### config.mk
export PLATFORM = ihp-sg13g2
export DESIGN_NAME = weight_divide_flat
export DESIGN_NICKNAME = d
export VERILOG_FILES = /design/src/rtl/weight_div_pkg.sv /design/src/rtl/weight_divide_if.sv /design/src/rtl/weight_divide_udiv_seq.sv /design/src/rtl/weight_divide.sv /design/src/flat_wrapper.sv
export SDC_FILE = /design/constraint.sdc
export NUM_CORES = 1
export LEC_CHECK = 0
export ABC_AREA = 1
export BUFFER_PORTS_ARGS = -buffer_cell sg13g2_buf_1
export CAP_MARGIN = 20
export CORE_MARGIN = 20
export CORE_UTILIZATION = 55
export DETAILED_ROUTE_END_ITERATION = 10
export MAX_ROUTING_LAYER = Metal4
export PLACE_DENSITY_LB_ADDON = 0.08
export SLEW_MARGIN = 5
export SYNTH_ARGS = -nofsm -noshare
export SYNTH_HDL_FRONTEND = slang
export SYNTH_SLANG_ARGS = --single-unit
### constraint.sdc
create_clock -name clk -period 3.5 [get_ports clk]
set_clock_uncertainty 0.15 [all_clocks]
set_input_delay 0.35 -clock clk [delete_from_list [all_inputs] [get_ports clk]]
set_output_delay 0.35 -clock clk [all_outputs]
set_load 0.01 [all_outputs]
### src/rtl/weight_div_pkg.sv
// ----------------------------------------------------------------------------
// weight_div_pkg
// Shared constants and types for the weight de-normalisation divider.
//   DATA_W   : dividend / quotient width (signed)
//   WEIGHT_W : weight width (signed milli-units, scale 1000)
//   SCALE    : weight scale factor (1000), SCALE_W bits wide
//   NUM_W    : width of the scaled numerator |dividend| * SCALE
//   CNT_W    : width of the divider iteration counter
//   state_t  : controller states
// ----------------------------------------------------------------------------
package weight_div_pkg;

    localparam int DATA_W   = 32;
    localparam int WEIGHT_W = 10;
    localparam int SCALE    = 1000;
    localparam int SCALE_W  = 10;
    localparam int NUM_W    = DATA_W + SCALE_W;
    localparam int CNT_W    = $clog2(NUM_W);

    typedef enum logic [1:0] {
        IDLE = 2'd0,
        LOAD = 2'd1,
        DIV  = 2'd2,
        DONE = 2'd3
    } state_t;

endpackage

### src/rtl/weight_divide_if.sv
// ----------------------------------------------------------------------------
// weight_divide_if
// Start/done request interface of the weight divider.
//   start    : request, sampled only while the divider is idle
//   dividend : signed numerator, sampled with start
//   weight   : signed divisor in milli-units, sampled with start
//   busy     : operation in flight (LOAD through DONE)
//   done     : one-cycle result strobe
//   quotient : signed saturated result, held until the next done
//   ovf      : result saturated
//   div_zero : weight was zero
// master drives the request, slave is the divider.
// ----------------------------------------------------------------------------
interface weight_divide_if;
    import weight_div_pkg::*;

    logic                       start;
    logic signed [DATA_W-1:0]   dividend;
    logic signed [WEIGHT_W-1:0] weight;
    logic                       busy;
    logic                       done;
    logic signed [DATA_W-1:0]   quotient;
    logic                       ovf;
    logic                       div_zero;

    modport master (
        output start, dividend, weight,
        input  busy, done, quotient, ovf, div_zero
    );

    modport slave (
        input  start, dividend, weight,
        output busy, done, quotient, ovf, div_zero
    );

endinterface

### src/rtl/weight_divide_udiv_seq.sv
// ----------------------------------------------------------------------------
// udiv_seq
// Unsigned NUM_W / WEIGHT_W restoring divider, one quotient bit per step.
//   clk, rst : clock, synchronous active-high reset
//   load     : capture num/den, clear remainder, counter = NUM_W-1
//   step     : perform one restoring iteration (MSB first)
//   num, den : unsigned numerator / non-zero divisor
//   quo_next : quotient as it will stand after the current step
//   last     : the current step is the final one
// ----------------------------------------------------------------------------
module udiv_seq
    import weight_div_pkg::*;
(
    input  logic                clk,
    input  logic                rst,
    input  logic                load,
    input  logic                step,
    input  logic [NUM_W-1:0]    num,
    input  logic [WEIGHT_W-1:0] den,
    output logic [NUM_W-1:0]    quo_next,
    output logic                last
);

    // The numerator register doubles as the quotient register: numerator
    // bits leave at the MSB while quotient bits enter at the LSB.
    logic [NUM_W-1:0]    acc_q;
    logic [WEIGHT_W-1:0] den_q;
    logic [WEIGHT_W-1:0] rem_q;
    logic [CNT_W-1:0]    cnt_q;

    logic [WEIGHT_W:0]   rem_sh;
    logic [WEIGHT_W:0]   rem_diff;
    logic                fits;

    // rem_q < den_q <= 2^(WEIGHT_W-1), so rem_sh never reaches 2^WEIGHT_W and
    // the top bit of the difference is a clean borrow.
    always_comb begin
        rem_sh   = {rem_q, acc_q[NUM_W-1]};
        rem_diff = rem_sh - {1'b0, den_q};
        fits     = ~rem_diff[WEIGHT_W];
        quo_next = {acc_q[NUM_W-2:0], fits};
    end

    assign last = (cnt_q == '0);

    always_ff @(posedge clk) begin
        if (rst) begin
            acc_q <= '0;
            den_q <= '0;
            rem_q <= '0;
            cnt_q <= '0;
        end else if (load) begin
            acc_q <= num;
            den_q <= den;
            rem_q <= '0;
            cnt_q <= CNT_W'(NUM_W - 1);
        end else if (step) begin
            acc_q <= quo_next;
            rem_q <= fits ? rem_diff[WEIGHT_W-1:0] : rem_sh[WEIGHT_W-1:0];
            if (!last) begin
                cnt_q <= cnt_q - 1'b1;
            end
        end
    end

endmodule

### src/rtl/weight_divide.sv
// ----------------------------------------------------------------------------
// weight_divide
// Signed divider computing trunc(dividend * 1000 / weight) with saturation,
// used to undo hidden-layer weight scaling.
//   clk, rst : clock, synchronous active-high reset
//   io       : weight_divide_if slave (start/dividend/weight in,
//              busy/done/quotient/ovf/div_zero out)
//
// state | meaning
// ------+---------------------------------------------------------------
// IDLE  | waiting for start; operands captured on acceptance
// LOAD  | magnitudes, sign and x1000 numerator formed; zero weight trapped
// DIV   | one restoring step per cycle, NUM_W steps
// DONE  | done strobe; signed, saturated result presented
// ----------------------------------------------------------------------------
module weight_divide
    import weight_div_pkg::*;
(
    input  logic            clk,
    input  logic            rst,
    weight_divide_if.slave  io
);

    localparam logic [DATA_W-1:0] Q_MAX = {1'b0, {(DATA_W-1){1'b1}}};
    localparam logic [DATA_W-1:0] Q_MIN = {1'b1, {(DATA_W-1){1'b0}}};

    state_t                     state_q;
    state_t                     state_next;

    logic signed [DATA_W-1:0]   dividend_q;
    logic signed [WEIGHT_W-1:0] weight_q;
    logic                       sign_q;
    logic [DATA_W-1:0]          quotient_q;
    logic                       ovf_q;
    logic                       div_zero_q;

    logic [DATA_W-1:0]          mag_d;
    logic [WEIGHT_W-1:0]        mag_w;
    logic [NUM_W-1:0]           num_scaled;

    logic                       div_load;
    logic                       div_step;
    logic [NUM_W-1:0]           quo_next;
    logic                       div_last;

    logic [DATA_W-1:0]          sat_q;
    logic                       sat_ovf;

    // Unsigned magnitudes: the most negative values map onto 2^(W-1).
    always_comb begin
        mag_d      = dividend_q[DATA_W-1] ? DATA_W'(-dividend_q) : DATA_W'(dividend_q);
        mag_w      = weight_q[WEIGHT_W-1] ? WEIGHT_W'(-weight_q) : WEIGHT_W'(weight_q);
        num_scaled = NUM_W'(mag_d) * NUM_W'(SCALE);
    end

    udiv_seq u_div (
        .clk      (clk),
        .rst      (rst),
        .load     (div_load),
        .step     (div_step),
        .num      (num_scaled),
        .den      (mag_w),
        .quo_next (quo_next),
        .last     (div_last)
    );

    // Sign and saturation act on the final-step quotient so the result lands
    // on the same edge that enters DONE.
    always_comb begin
        sat_q   = '0;
        sat_ovf = 1'b0;
        if (!sign_q) begin
            sat_ovf = (quo_next > NUM_W'(Q_MAX));
            sat_q   = sat_ovf ? Q_MAX : quo_next[DATA_W-1:0];
        end else begin
            sat_ovf = (quo_next > NUM_W'(Q_MIN));
            sat_q   = sat_ovf ? Q_MIN : DATA_W'(-quo_next[DATA_W-1:0]);
        end
    end

    always_comb begin
        state_next = state_q;
        div_load   = 1'b0;
        div_step   = 1'b0;
        case (state_q)
            IDLE: begin
                if (io.start) begin
                    state_next = LOAD;
                end
            end
            LOAD: begin
                if (weight_q == '0) begin
                    state_next = DONE;
                end else begin
                    div_load   = 1'b1;
                    state_next = DIV;
                end
            end
            DIV: begin
                div_step = 1'b1;
                if (div_last) begin
                    state_next = DONE;
                end
            end
            DONE: begin
                state_next = IDLE;
            end
            default: begin
                state_next = IDLE;
            end
        endcase
    end

    always_ff @(posedge clk) begin
        if (rst) begin
            state_q    <= IDLE;
            dividend_q <= '0;
            weight_q   <= '0;
            sign_q     <= 1'b0;
            quotient_q <= '0;
            ovf_q      <= 1'b0;
            div_zero_q <= 1'b0;
        end else begin
            state_q <= state_next;
            if (state_q == IDLE && io.start) begin
                dividend_q <= io.dividend;
                weight_q   <= io.weight;
                ovf_q      <= 1'b0;
                div_zero_q <= 1'b0;
            end
            if (state_q == LOAD) begin
                sign_q <= dividend_q[DATA_W-1] ^ weight_q[WEIGHT_W-1];
                if (weight_q == '0) begin
                    quotient_q <= dividend_q[DATA_W-1] ? Q_MIN : Q_MAX;
                    ovf_q      <= 1'b0;
                    div_zero_q <= 1'b1;
                end
            end
            if (state_q == DIV && div_last) begin
                quotient_q <= sat_q;
                ovf_q      <= sat_ovf;
            end
        end
    end

    assign io.busy     = (state_q != IDLE);
    assign io.done     = (state_q == DONE);
    assign io.quotient = quotient_q;
    assign io.ovf      = ovf_q;
    assign io.div_zero = div_zero_q;

endmodule

### src/flat_wrapper.sv
// flat-port wrapper written by rule: the top's interface ports become plain ports
module weight_divide_flat import weight_div_pkg::*;
  (clk, rst, io_start, io_dividend, io_weight, io_busy, io_done, io_quotient, io_ovf, io_div_zero);
  weight_divide_if io_i ();
  input  logic clk;
  input  logic rst;
  input wire logic [$bits(io_i.start)-1:0] io_start;
  input wire logic [$bits(io_i.dividend)-1:0] io_dividend;
  input wire logic [$bits(io_i.weight)-1:0] io_weight;
  output wire logic [$bits(io_i.busy)-1:0] io_busy;
  output wire logic [$bits(io_i.done)-1:0] io_done;
  output wire logic [$bits(io_i.quotient)-1:0] io_quotient;
  output wire logic [$bits(io_i.ovf)-1:0] io_ovf;
  output wire logic [$bits(io_i.div_zero)-1:0] io_div_zero;
  assign io_i.start = io_start;
  assign io_i.dividend = io_dividend;
  assign io_i.weight = io_weight;
  assign io_busy = io_i.busy;
  assign io_done = io_i.done;
  assign io_quotient = io_i.quotient;
  assign io_ovf = io_i.ovf;
  assign io_div_zero = io_i.div_zero;
  weight_divide u_core (.clk(clk), .rst(rst), .io(io_i));
endmodule
# == Yosys cells after proc, flatten, opt, wreduce, memory -nomap -nowiden ==
# Cells that the tools add are included.
# op_classes
n_reduce_logical,14
add_sub_neg,5
div_mod_pow,0
eq_ne,6
bitwise,3
magnitude_cmp,2
n_mul,1
n_shift,0
mux,30
# op_table
cell,count
32-bit 2-to-1 mux,8
42-bit 2-to-1 mux,2
32-bit negation,2
42-bit by 31-bit greater-than comparator with 1-bit output (second input constant),1
42-bit by 32-bit greater-than comparator with 1-bit output (second input constant),1
32-bit by 7-bit multiplier with 39-bit output (second input constant),1
10-bit 2-to-1 mux,2
6-bit 2-to-1 mux,3
1-bit 2-to-1 mux,12
11-bit by 10-bit subtractor with 11-bit output,1
10-bit zero test,1
10-bit negation,1
2-bit one-hot mux with 4 select lines,1
2-bit AND reduction,4
2-bit nonzero test,4
6-bit zero test,1
6-bit by 1-bit subtractor with 6-bit output (second input constant),1
2-bit == test (second input constant),2
2-bit 2-to-1 mux,2
2-bit by 1-bit != test with 1-bit output (second input constant),2
2-bit by 1-bit == test with 1-bit output (second input constant),1
1-bit logical AND,2
2-bit zero test,1
2-bit != test (second input constant),1
other kinds (3),4
# word_totals
elab_cells,74
latch_bits,0
register_bits,147
output_inout_bits,36
n_memories,0
input_bits,45
rom_bits,0
mem_bits_rw,0

# == Depth between registers and ports, before layout ==
# Gate-level depths: netlist of the first run.
# depth
ltp_word,6
mapped_depth,52
ltp_nobuf,49

# == Modules after synthesis ==
# Synthesis of the first run repeated with hierarchy kept, for this count alone.
# unflattened
cells_unflattened,2508
area_unflattened_um2,27421.2
# modules_own_cells
module,cells_per_inst,area_each_um2,seq_area_each_um2,n_inst
weight_divide,2061,20800.2,3870.1,1
udiv_seq,447,6620.9,3331.2,1

# == Worst setup path before layout of the first run ==
# No wires, ideal clock.
# synth_path
path_kind,register to register
start,reg u_core.dividend_q[0]
end,reg u_core.u_div.acc_q[40]
required_ns,3.225
path_buffers,2
path_stages_with_launch,43
path_slack_ns,-0.236
setup_ns,0.125
arrival_ns,3.462
synth_period_minus_slack_ns,3.736
cell_sequence,dfrbpq_1 buf_16 nor2_2 buf_8 nand4_1 nor3_2 nand4_1 nor3_2 nand3_1 nor3_2 nand3_1 nand2_1 xnor2_1 inv_4 nand2_2 nand2_2 xnor2_1 inv_1 [7 not listed] a21oi_1 nor2_2 inv_1 nand2_1 xnor2_1 nand2_1 inv_1 nor2_2 nand2_2 nor3_2 nand2_2 nand2_2 nand3_1 nand2_2 nand2_2 nand2_2 nand2_2 a21oi_2
# synth_via
elab_chain_len,4
# synth_lines
element,line_no,source
start: declaration,weight_divide.sv:30,logic signed [DATA_W-1:0] dividend_q;
start signal: assignment,weight_divide.sv:126,dividend_q <= io.dividend;
32-bit negation,weight_divide.sv:51,mag_d = dividend_q[DATA_W-1] ? DATA_W'(-dividend_q) : DATA_W'(dividend_q);
32-bit 2-to-1 mux (*),weight_divide.sv:51,
32-bit by 7-bit multiplier with 39-bit output (*),weight_divide.sv:53,num_scaled = NUM_W'(mag_d) * NUM_W'(SCALE);
42-bit 2-to-1 mux (*),weight_divide_udiv_seq.sv:52,end else if (load) begin
end signal: assignment,weight_divide_udiv_seq.sv:53,acc_q <= num;
end signal: assignment,weight_divide_udiv_seq.sv:58,acc_q <= quo_next;
end: declaration,weight_divide_udiv_seq.sv:26,logic [NUM_W-1:0] acc_q;
# Every way passes the cells marked *; elsewhere a longest branch is shown, timed or not.
# A chain may end at the register's enable or synchronous reset.

# == Worst setup path after layout of the first run ==
# layout_path
start,reg u_core.u_div.den_q[1]
end,"reg u_core.quotient_q[9], in the netlist u_core.io.quotient[9]"
# layout_via
elab_chain_len,6
word_cells_on_any_way,9
classes_between,add/sub (2); order compare (2); mux (4); bitwise (1)
# layout_lines
element,line_no,source
start: declaration,weight_divide_udiv_seq.sv:27,logic [WEIGHT_W-1:0] den_q;
start signal: assignment,weight_divide_udiv_seq.sv:54,den_q <= den;
11-bit by 10-bit subtractor with 11-bit output (*),weight_divide_udiv_seq.sv:39,"rem_diff = rem_sh - {1'b0, den_q};"
1-bit inverter (*),weight_divide_udiv_seq.sv:40,fits = ~rem_diff[WEIGHT_W];
"42-bit by 31-bit greater-than comparator with 1-bit output, or another cell as far along",weight_divide.sv:73,sat_ovf = (quo_next > NUM_W'(Q_MAX));
32-bit 2-to-1 mux (on tied branches),"weight_divide.sv:74, weight_divide.sv:77",
32-bit 2-to-1 mux (*),weight_divide.sv:72,if (!sign_q) begin
32-bit 2-to-1 mux (*),weight_divide.sv:139,if (state_q == DIV && div_last) begin
end signal: assignment,weight_divide.sv:134,quotient_q <= dividend_q[DATA_W-1] ? Q_MIN : Q_MAX;
end signal: assignment,weight_divide.sv:140,quotient_q <= sat_q;
end: declaration,weight_divide.sv:33,logic [DATA_W-1:0] quotient_q;
# Marks and branches as above.

==> key figures, run 1 <==
Final layout
  – Fillers: 2,269
  – Design area: 37,900 sq um
  – Area Growth Syn to Fin: 38.5%
  – Fraction of layout cells with a size suffix above 1: 16.5%
  – Ant. Diodes: 0
  – Final core occ: 77.5%
  – Layout Nets: 3,564

CTS
  – # H-tree levels: 5
  – Worst skew pair latency: 390 ps
  – Max Root-Sink Buffers: 3
  – Clock root buffer: buf_8
  – Clk slew on worst S/H paths: 30 ps
  – CTS buffer count: 49
  – Num Clock Sinks: 147
  – CTS tree: built

Floorplan
  – DIE HEIGHT: 263 um
  – Starting Density: 56.0%
  – Site row count: 58
  – Die Span X: 263 um
  – Core area: 48,800 sq um
  – Die area: 69,100 sq um
  – I/O Pins: 81
  – # Taps: 0

Global route
  – GR Util Metal3: 17.7%
  – First-pass GRT wire length: 109,000 um
  – Maximum number of pins on one net before global-route repair: 17
  – Initial antenna violation count: 0
  – Vias in the first global route: 18,400
  – Metal4 Resource Use GR: 0.937%
  – GRT Total Usage: 17.5%
  – Most Crowded Layer GR: Metal2
  – Grt ovf: 0
  – Metal2 Use GR: 33.9%

Drt
  – Via count: 19,500
  – Initial DRC count: 1,448
  – Drt total wl: 69,900 um
  – Final ANT Viol Nets: 0
  – Drt drc: 0
  – Drt pass-1 iters: 4
  – Vias per std cell: 5.54
  – Wire per inst: 19.8 um

STA
  – Final Slew Violations: 0
  – Slew @ Worst Pin: 445 ps
  – Fin crit share: 124%
  – Hold Violations, Final: 0
  – F_max: 0.231 GHz
  – Max-fanout violation count: 1
  – Final min period: 4340 ps
  – RSZ-0062 raised after global routing: true
  – PnR worst setup slack: -838 ps
  – Final setup viols: 53
  – Final setup TNS: -29,000 ps
  – Relative slew slack: 82.2%

Logic synthesis
  – Seq/Total Area, Yosys: 26.3%
  – Commonest cells in the netlist: nand2_1, a21oi_1, inv_1
  – Most used DFF post-synth: dfrbpq_1
  – Gate Count Post-Synth: 2,464
  – Flop and latch count out of synthesis: 147
  – Most frequent cell after synthesis: nand2_1
  – Synth cell types: 36
  – Area leader, netlist: dfrbpq_1
  – Area share of the largest cell type after synthesis: 26.3%
  – Area of the mapped netlist: 27,300 sq um
  – Ys Warns: 1
  – Synth top area cells: dfrbpq_1, nand2_1, a21oi_1
  – Syn Area/Cell: 11.1 sq um

Placed design
  – DPL Wire Length: 48,000 um
  – Final GP Congestion: 0.615
  – IO buf count: 80
  – Placed inst area: 32,400 sq um

Outcome
  – Status: complete, but fails checks
  – Failing checks: fanout limit, setup timing

Job
  – Max cap viols: 0

Critical path
  – RR Startpoint: u_core.u_div.den_q[1]$_SDFFE_PP0P_
  – Crit. End Element: register
  – CP Max Fanout: 2
  – Worst EP required: 3600 ps
  – Critical path type: register to register
  – Worst path most repeated cell: buf_1
  – Worst reg-to-reg path cell count: 47
  – Crit-path max cell delay: 200 ps
  – CP max stage cell: dfrbpq_2
  – Worst reg2reg endpoint: u_core.io.quotient[9]$_SDFFE_PP0P_
  – FF-to-FF setup slack: -840 ps
  – Startpoint types: register
  – Critical Path AT: 4440 ps

Worst hold path
  – Hold wc startpoint: io_dividend[24]
  – Hold Path Class: input port to register
  – Hold path cells: 3
  – WHS Endpoint: u_core.dividend_q[24]$_SDFFE_PP0P_
## worst max-delay path: cells and delay by family (launching register included)
kind	cells	cell delay, ps
buffers and inverters	20	1490
AND/OR/NAND/NOR	15	1060
AO/OA/AOI/OAI	9	880
XOR/XNOR	3	410
flip-flops	1	200
## how the worst max path moves through the flow
stage	from	to	depth (start not counted)	slack (ps)
after floorplan	u_core.dividend_q[0]$_SDFFE_PP0P_	u_core.u_div.acc_q[40]$_SDFFE_PP0P_	36	-190
after global placement	u_core.dividend_q[0]$_SDFFE_PP0P_	u_core.u_div.acc_q[40]$_SDFFE_PP0P_	36	-410
after detailed placement	u_core.dividend_q[0]$_SDFFE_PP0P_	u_core.u_div.acc_q[40]$_SDFFE_PP0P_	38	-560
after CTS	u_core.dividend_q[1]$_SDFFE_PP0P_	u_core.u_div.acc_q[40]$_SDFFE_PP0P_	41	-480
after global routing	u_core.dividend_q[1]$_SDFFE_PP0P_	u_core.u_div.acc_q[40]$_SDFFE_PP0P_	41	-1050
final	u_core.u_div.den_q[1]$_SDFFE_PP0P_	u_core.io.quotient[9]$_SDFFE_PP0P_	47	-840
## cell type report
cell class	count	area (sq um)	area share [%]
tie	147	1070	2.82
sequential	147	7210	19.0
clock inverter	13	70.8	0.187
multi-input combinational	1886	18500	48.8
timing repair buffer	994	7860	20.7
inverter	294	1680	4.44
clock buffer	50	1510	3.99
## stage by stage
step                instances  hold slack, ps  setup slack (ps)
global route             3531            3.80             -1050
global placement         3163             140              -406
CTS                      3497            3.44              -481
finish                   3531            32.2              -838
detailed placement       3163             145              -558
floorplan                2610             126              -194
## what timing repair did
action | in CTS | in global routing
hold buffers | 1 | 3
pin swaps | 103 | 164
setup buffers | 275 | 117
setup endpoints to repair | 52 | 60
gates resized for setup | 135 | 211
cloned | 0 | 0
endpoints found under the hold margin | 2 | 3
## metal layers
metal | vias to the layer above | wire [um]
Metal1 | 10000 | -
Metal2 | 8589 | 37700
Metal3 | 920 | 26500
Metal4 | 0 | 5690
Metal5 | - | 0
## cells in the final DEF (no fill, tap or decap), types with 143 or more instances in the layout
master      n
tiehi     147
o21ai_1   154
dfrbpq_1  144
nand2_2   239
a21oi_1   222
nand3_1   237
xnor2_1   143
buf_1     907
inv_1     276
nand2_1   417
## logic make-up after synthesis
family                 after synthesis  synth area share, %
other                                1               0.0266
AO/OA/AOI/OAI                      521                 18.0
flip-flops                         147                 26.3
AND/OR/NAND/NOR                   1202                 36.7
XOR/XNOR                           163                 8.66
buffers and inverters              430                 10.3
## state kept, by name, indices dropped and copies added (netlist names)
name,cells
u_core.io.div_zero,1
u_core.io.quotient,32
u_core.io.ovf,1
u_core.state_q,2
u_core.u_div.cnt_q,6
u_core.dividend_q,32
u_core.u_div.rem_q,10
u_core.u_div.acc_q,42
u_core.sign_q,1
u_core.u_div.den_q,10
u_core.weight_q,10
Power of run 1 is left out: the tool's default activity adds up to more than one toggle a clock period on the data nets, which glitch-free logic cannot reach.
==> run 2, diff against run 1 <==
--- a/config.mk
+++ b/config.mk
@@ -11,6 +11,7 @@
 export CORE_MARGIN = 20
 export CORE_UTILIZATION = 55
 export DETAILED_ROUTE_END_ITERATION = 10
+export GPL_TIMING_DRIVEN = 0
 export MAX_ROUTING_LAYER = Metal4
 export PLACE_DENSITY_LB_ADDON = 0.08
 export SLEW_MARGIN = 5
==> constraint.sdc (replaced) <==
create_clock -name clk -period 5.6 [get_ports clk]
set_clock_uncertainty 0.15 [all_clocks]
set_input_delay 0.56 -clock clk [delete_from_list [all_inputs] [get_ports clk]]
set_output_delay 0.56 -clock clk [all_outputs]
set_load 0.01 [all_outputs]
==> run 2 against run 1 <==
  * The flow finishes with violations (fanout limit)
  * Final area down 18%
  * Non-clock buffer count down 718
  * Critical path depth down 3
  * Sequential share of layout area up 4.2 points
  * Final cell count down 20%
  * Highest routed layer unchanged
==> key figures, run 2 (synthesized netlist as in run 1, its figures left out) <==
Critical path
  – Worst EP required: 5700 ps
  – Critical path type: register to register
  – CP max stage cell: xor2_1
  – Crit. End Element: register
  – Crit-path max cell delay: 180 ps
  – CP Max Fanout: 8
  – Startpoint types: register
  – Critical Path AT: 4890 ps

Job
  – Max cap viols: 0

Final layout
  – Area Growth Syn to Fin: 13.4%
  – Commonest cells after routing, fill and taps aside: nand2_1, a21oi_1, inv_1, buf_1, nand3_1
  – Reg area: 7200 sq um
  – Fraction of layout cells with a size suffix above 1: 8.46%
  – Commonest non-fill, non-tap cell in the layout: nand2_1
  – Fillers: 2,733
  – Max reg flops: 42
  – Layout Nets: 2,846
  – Top reg by flops: u_core.u_div.acc_q
  – Ant. Diodes: 0
  – Multi-input logic area: 17,300 sq um

Floorplan
  – Die area: 69,100 sq um
  – Site row count: 58
  – Starting Density: 56.0%
  – DIE HEIGHT: 263 um
  – Core area: 48,800 sq um
  – Die Span X: 263 um
  – # Taps: 0
  – I/O Pins: 81

STA
  – F_max: 0.209 GHz
  – RSZ-0062 raised after global routing: false
  – PnR worst setup slack: 808 ps
  – Final min period: 4790 ps
  – Max-fanout violation count: 1
  – Hold Violations, Final: 0
  – Final setup TNS: 0 ps
  – Fin crit share: 85.6%
  – Slew @ Worst Pin: 435 ps
  – Final setup viols: 0
  – Relative slew slack: 82.7%
  – Final Slew Violations: 0

Drt
  – Wire per inst: 21.3 um
  – Final ANT Viol Nets: 0
  – Via count: 16,100
  – Drt drc: 0
  – Initial DRC count: 905
  – Vias per std cell: 5.74
  – Drt total wl: 59,900 um
  – Drt pass-1 iters: 5

CTS
  – Worst skew pair latency: 380 ps
  – CTS buffer count: 49
  – Post-cts hold buffer count: 0
  – Max Root-Sink Buffers: 3
  – Num Clock Sinks: 147
  – Clk slew on worst S/H paths: 30 ps
  – Clock root buffer: buf_8
  – # H-tree levels: 5
  – CTS resizes: 0
  – Post-CTS Setup Repair Bufs: 0
  – CTS tree: built

Global route
  – Grt ovf: 0
  – Initial antenna violation count: 0
  – Maximum number of pins on one net before global-route repair: 17
  – First-pass GRT wire length: 95,600 um
  – GRT Total Usage: 15.7%
  – Vias in the first global route: 15,500

Placed design
  – Pre-CTS setup slack: 903 ps
  – Final GP Congestion: 0.613
  – IO buf count: 79
  – DPL Wire Length: 48,700 um

Outcome
  – Failing checks: fanout limit
  – Status: complete, but fails checks

Worst hold path
  – Hold Path Class: register to register
run 2: changes by cell type in the layout (fill, tap and decap cells not counted), moves of 40 or more:
cell and delta:
nor2_1 +40, nand2_2 -144, a21oi_1 +77, a21oi_2 -77
buf_2 -40, buf_1 -661, nand2_1 +144, nor2_2 -40
run 2: final timing paths:
check,from,to,slack (ps),cells past startpoint
worst max-delay path,u_core.u_div.rem_q[0]$_SDFFE_PP0P_,u_core.io.quotient[16]$_SDFFE_PP0P_,810,44
worst min-delay path,u_core.io.quotient[2]$_SDFFE_PP0P_,u_core.io.quotient[2]$_SDFFE_PP0P_,150,2
worst max register to register,u_core.u_div.rem_q[0]$_SDFFE_PP0P_,u_core.io.quotient[16]$_SDFFE_PP0P_,810,44
worst min register to register,u_core.io.quotient[2]$_SDFFE_PP0P_,u_core.io.quotient[2]$_SDFFE_PP0P_,150,2
run 2: critical path: cells and delay by family, from the launching register on:
family	cells	cell delay, ps
and+or+nand+nor	27	2390
DFF	1	170
buffers and inverters	6	730
AOI/OAI and AO/OA	9	920
xor gates and xnor gates	2	300
run 2: stage by stage:
stage	area (sq um)	std cells	utilization, %	hold WS, ps
2_1_floorplan	28400	2610	-	126
3_3_place_gp	29000	2689	59.3	142
3_5_place_dp	29400	2750	60.2	144
4_1_cts	31000	2812	63.5	152
5_1_grt	31000	2812	63.5	166
6_report	31000	2812	63.5	149
run 2: final cells by class:
type / count / share of cell area, %
timing repair buffer: 140 / 3.28
inverter: 294 / 5.31
multi-input combinational: 1886 / 55.9
buffer: 136 / 3.76
clock buffer: 49 / 4.85
tie: 147 / 3.44
sequential: 147 / 23.2
clock inverter: 13 / 0.228
run 2: routing by layer:
layer   track usage [%]  wire length [um]
Metal2             28.9             31900
Metal5                -                 0
Metal3             17.5             25400
Metal4            0.277              2560
Power of run 2 is left out for the same reason.
